$ cat src/rtl/clk_pulse_multi.sv
// Multi-channel pulse/PWM generator: shared prescaler and period counter, per-channel [start,stop) windows.
// Optional per-channel output polarity when CLK_PULSE_MULTI_POLARITY_EN is defined.
module clk_pulse_multi #(
  parameter int unsigned CHANNELS          = 4,
  parameter int unsigned COUNT_WIDTH       = 8,
  parameter int unsigned CLOCK_DELAY_WIDTH = 4
) (
  input  logic                            clk,
  input  logic                            rst,
  input  logic                            en,
  input  logic                            oneshot,
  input  logic                            load,
  input  logic [CLOCK_DELAY_WIDTH-1:0]    prescale,
  input  logic [COUNT_WIDTH-1:0]          period,
  input  logic [CHANNELS*COUNT_WIDTH-1:0] start,
  input  logic [CHANNELS*COUNT_WIDTH-1:0] stop,
`ifdef CLK_PULSE_MULTI_POLARITY_EN
  input  logic [CHANNELS-1:0]             polarity,
`endif
  output logic [CHANNELS-1:0]             pulse,
  output logic                            wrap,
  output logic                            busy,
  output logic                            done
);

  typedef enum logic [1:0] {
    S_IDLE = 2'd0,
    S_RUN  = 2'd1,
    S_DONE = 2'd2
  } state_t;

  state_t                            state_q, state_d;
  logic [CLOCK_DELAY_WIDTH-1:0]      pre_cnt_q, pre_cnt_d;
  logic [COUNT_WIDTH-1:0]            cnt_q, cnt_d;
  logic                              oneshot_q, oneshot_d;
  logic                              load_pending_q, load_pending_d;
  logic [CLOCK_DELAY_WIDTH-1:0]      prescale_q, prescale_d;
  logic [COUNT_WIDTH-1:0]            period_q, period_d;
  logic [CHANNELS*COUNT_WIDTH-1:0]   start_q, start_d;
  logic [CHANNELS*COUNT_WIDTH-1:0]   stop_q, stop_d;
  logic [CHANNELS-1:0]               polarity_q, polarity_d;
  logic [CHANNELS-1:0]               pulse_q, pulse_d;
  logic                              wrap_q, wrap_d;
  logic                              busy_q, busy_d;
  logic                              done_q, done_d;

  logic tick;
  logic wrap_now;
  logic capture;
  logic in_win;

  always_comb begin
    tick     = (state_q == S_RUN) && (pre_cnt_q == prescale_q);
    wrap_now = tick && (cnt_q == period_q);

    state_d        = state_q;
    pre_cnt_d      = '0;
    cnt_d          = '0;
    oneshot_d      = oneshot_q;
    load_pending_d = 1'b0;
    capture        = 1'b0;

    case (state_q)
      S_IDLE: begin
        capture = load;
        if (en) begin
          state_d   = S_RUN;
          oneshot_d = oneshot;
        end
      end
      S_RUN: begin
        if (!en) begin
          // a load still waiting for its wrap is applied on the way out to IDLE
          state_d = S_IDLE;
          capture = load || load_pending_q;
        end else begin
          capture        = wrap_now && (load || load_pending_q);
          load_pending_d = !wrap_now && (load || load_pending_q);
          if (oneshot_q && wrap_now) begin
            state_d = S_DONE;
          end else if (tick) begin
            cnt_d = wrap_now ? '0 : cnt_q + 1'b1;
          end else begin
            pre_cnt_d = pre_cnt_q + 1'b1;
            cnt_d     = cnt_q;
          end
        end
      end
      S_DONE: begin
        capture = load;
        if (!en) state_d = S_IDLE;
      end
      default: state_d = S_IDLE;
    endcase

    prescale_d = capture ? prescale : prescale_q;
    period_d   = capture ? period   : period_q;
    start_d    = capture ? start    : start_q;
    stop_d     = capture ? stop     : stop_q;
`ifdef CLK_PULSE_MULTI_POLARITY_EN
    polarity_d = capture ? polarity : polarity_q;
`else
    polarity_d = '0;
`endif

    // outputs are registered from next-state values so they line up with cnt_q
    in_win  = 1'b0;
    pulse_d = '0;
    for (int i = 0; i < int'(CHANNELS); i++) begin
      in_win = (start_d[i*COUNT_WIDTH +: COUNT_WIDTH] <= cnt_d) &&
               (cnt_d < stop_d[i*COUNT_WIDTH +: COUNT_WIDTH]);
      pulse_d[i] = (state_d == S_RUN) ? (in_win ^ polarity_d[i]) : polarity_d[i];
    end
    wrap_d = (state_d == S_RUN) && (pre_cnt_d == prescale_d) && (cnt_d == period_d);
    busy_d = (state_d == S_RUN);
    done_d = (state_d == S_DONE);
  end

  always_ff @(posedge clk or posedge rst) begin
    if (rst) begin
      state_q        <= S_IDLE;
      pre_cnt_q      <= '0;
      cnt_q          <= '0;
      oneshot_q      <= 1'b0;
      load_pending_q <= 1'b0;
      prescale_q     <= '0;
      period_q       <= '0;
      start_q        <= '0;
      stop_q         <= '0;
      polarity_q     <= '0;
      pulse_q        <= '0;
      wrap_q         <= 1'b0;
      busy_q         <= 1'b0;
      done_q         <= 1'b0;
    end else begin
      state_q        <= state_d;
      pre_cnt_q      <= pre_cnt_d;
      cnt_q          <= cnt_d;
      oneshot_q      <= oneshot_d;
      load_pending_q <= load_pending_d;
      prescale_q     <= prescale_d;
      period_q       <= period_d;
      start_q        <= start_d;
      stop_q         <= stop_d;
      polarity_q     <= polarity_d;
      pulse_q        <= pulse_d;
      wrap_q         <= wrap_d;
      busy_q         <= busy_d;
      done_q         <= done_d;
    end
  end

  assign pulse = pulse_q;
  assign wrap  = wrap_q;
  assign busy  = busy_q;
  assign done  = done_q;

endmodule

$ cat config.mk
export PLATFORM = ihp-sg13g2
export DESIGN_NAME = clk_pulse_multi
export DESIGN_NICKNAME = d
export VERILOG_FILES = /design/src/rtl/clk_pulse_multi.sv
export SDC_FILE = /design/constraint.sdc
export NUM_CORES = 1
export LEC_CHECK = 0
export BUFFER_PORTS_ARGS = -buffer_cell sg13g2_buf_2
export CORE_UTILIZATION = 30
export DETAILED_ROUTE_END_ITERATION = 8
export RECOVER_POWER = 25
export SYNTH_ARGS = -nofsm -noshare
export SYNTH_HDL_FRONTEND = slang
export SYNTH_SLANG_ARGS = --single-unit
export TNS_END_PERCENT = 50
$ cat constraint.sdc
create_clock -name clk -period 4.94 [get_ports clk]
set_input_delay 0.988 -clock clk [delete_from_list [all_inputs] [get_ports clk]]
set_output_delay 0.988 -clock clk [all_outputs]
set_load 0.005 [all_outputs]
==> flow_summary.toml <==
[cts]
cts_setup_buffers = 0
clk_latency_ns = 0.30
cts_made_buffers = 17
cts.clk_slew.worst_paths_ns = 0.03
htreeDepth = 4
cts_hold_buf = 0
cts_num_sinks = 97
cts_tree = "built"
cts_max_path_buffers = 2
clockRootBuffer = "buf_8"
ctsResizeCount = 0

[sta]
finalCritPeriodShare_pct = 58.85
period_minus_slack_ns = 2.907
max_freq_ghz = 0.3440
tns_ns = 0
finalSetupViolations = 0
worstMarginPinSlew_ns = 0.5817
rsz0062_at_grt = "no"
slew_violations = 0
skew_ns = 0.008946
relSlewSlack_pct = 76.80
hold_violations = 0
drv_fanout = 1

[yosys]
synth_flop_cell = "dfrbpq_1"
yosysUniqueCellTypes = 37
synth_most_common_cell = "dfrbpq_1"
syn_area_sq_um = 10360
yosysWarningCount = 1
synth_seq_cells = 97
yosys-top-cells-count = "dfrbpq_1 (97), mux2_1 (61), nor2_1 (43), o21ai_1 (33), and2_1 (32)"
synth_area_leaders = "dfrbpq_1 (46%), mux2_1 (11%), a221oi_1 (4.1%)"
synth_nets = 667
synth_cells = 586
seq_area_frac_synth_pct = 45.87
avgSynthCellArea_sq_um = 17.68
synth_top_area_share_pct = 45.87
yosys.area.top_type = "dfrbpq_1"

[floorplan]
start_util_pct = 30.82
die_y_microns = 220.8
rows = 48
coreArea_sq_um = 33620
die_w_microns = 220.8
nWellTaps = 0
die_area_sq_um = 48770
io_pins = 88

[place]
post-dp-hpwl_microns = 18190
port_buffers = 87
placed_cell_area_sq_um = 10950
routabilityCongestion = 0.5144

[critical_path]
path_max_fanout = 8
critPathKind = "in -> reg"
r2r_start = "pre_cnt_q[0]"
start_kind = "primary input"
crit_start = "load"
crit_required_ns = 5.08
cp-end-kind = "flip-flop"
worst_ep_arrival_time_ns = 3.05

[routing]
routed_wl_microns = 23070
dr_wl_metal4_microns = 502
dr_wl_metal3_microns = 10770
viasPerCell = 6.579
wl_per_cell_microns = 32.36
drt_pass1_iterations = 4
drcViolationCount = 0
drt_iter0_drc = 262
wl_metal2_microns = 11800
vias = 4691
ant_nets = 0

[cells_and_area]
final_area_sq_um = 11760
fill_cells = 2164
utilization_pct = 34.99
diodes = 0
drive_gt1_share_pct = 15.71
area_delta_synth_final_pct = 13.54
nNetsFinal = 781

[global_route]
grt_max_degree = 17
grt-ovfl-total = 0
grt_usage_pct = 6.366
antenna_found_initial = 0
first_global_vias = 5007
grt_pass1_wl_microns = 34700

[run_status]
violations = "fanout limit"
status = "complete, but fails checks"

[flow_run]
drv_cap = 0

[min_path]
hold_path.class = "reg -> reg"
hold_start = "start_q[8]"

[power]
power_density_nw_per_um2 = 183.7
irDropWorstVdd_mv = 2.918
p_leak_nw = 1430
state kept, by name, summed over array words and instances, names as in the netlist:
register and flops:
state_q 1, cnt_q 8, prescale_q 4, stop_q 32
pre_cnt_q 4, pulse 4, wrap 1, done 1
period_q 8, load_pending_q 1, oneshot_q 1, start_q 32
cell type report:
type                       instances  area [sq um]  share of cell area [%]
sequential                        97          4752                   40.40
clock buffer                      17         749.3                   6.370
inverter                          32         181.4                   1.542
clock inverter                    15         81.65                  0.6941
timing repair buffer             134          1123                   9.548
multi-input combinational        418          4875                   41.45
path summary, 6_finish.rpt:
path	depth (start not counted)	end	slack (ns)
worst min-delay path	2	start_q[8]	0.30
worst min register to register	2	start_q[8]	0.30
worst max-delay path	15	pulse[2]	2.03
worst max register to register	14	pulse[2]	2.17
min in group asynchronous	2	stop_q[26]	1.05
max in group asynchronous	6	pre_cnt_q[0]	2.93
critical path, cell delays in order:
cell and delay (ns):
buf_2 0.06, nor2_1 0.05, nor4_1 0.16, nand4_1 0.21, nand2_2 0.13, buf_1 0.20
buf_1 0.24, buf_1 0.25, mux2_1 0.23, a22oi_1 0.12, nand2_1 0.07, a21oi_1 0.08
or3_1 0.10, a21oi_1 0.03, nor4_1 0.14
layer usage:
| layer | part of all wire, % | vias up | GRT usage, % |
|---|---|---|---|
| Metal1 | - | 2425 | - |
| Metal2 | 51 | 2183 | 15.28 |
| Metal3 | 47 | 83 | 10.62 |
| Metal4 | 2.2 | 0 | 0 |
| Metal5 | 0 | - | 0 |
per-stage QoR:
| stage | hold slack (ns) | worst slack [ns] | total power, mW | std cells |
|---|---|---|---|---|
| finish | 0.3009 | 2.033 | 2.161 | 713 |
| floorplan | 0.2666 | 2.073 | 1.354 | 586 |
| CTS | 0.3028 | 2.074 | 2.171 | 713 |
| detailed placement | 0.2941 | 1.728 | 1.419 | 681 |
| global placement | 0.2883 | 1.851 | 1.418 | 681 |
| global route | 0.3183 | 1.838 | 2.229 | 713 |
where the power goes:
part / total [mW] / internal (mW) / switching [mW]
combinational: 0.236 / 0.109 / 0.127
sequential: 1.18 / 1.16 / 0.0200
clock: 0.750 / 0.494 / 0.255
total: 2.16 / 1.76 / 0.401
placed cells by master, fill, tap and decap left out, types with 10 or more instances in the layout:
master / count
a21o_1: 11
and3_1: 10
o21ai_1: 33
and4_1: 12
or3_1: 11
nand4_1: 12
buf_2: 83
a221oi_1: 29
xnor2_1: 20
and2_1: 32
nand3_1: 12
a22oi_1: 18
inv_1: 45
nand2_1: 23
mux2_1: 61
nor2_1: 44
a21oi_1: 19
buf_16: 16
dfrbpq_1: 97
nor3_1: 22
buf_1: 51
logic make-up (layout without fill, tap and decap cells):
| family | count (synthesis) | in the layout | synth area share (%) |
|---|---|---|---|
| compound gates | 112 | 112 | 12.13 |
| xor+xnor | 29 | 29 | 4.063 |
| buf+inv | 71 | 198 | 6.936 |
| flops | 97 | 97 | 45.87 |
| mux | 61 | 61 | 10.68 |
| simple gates | 216 | 216 | 20.32 |
Power figures use the tool's default switching activity.
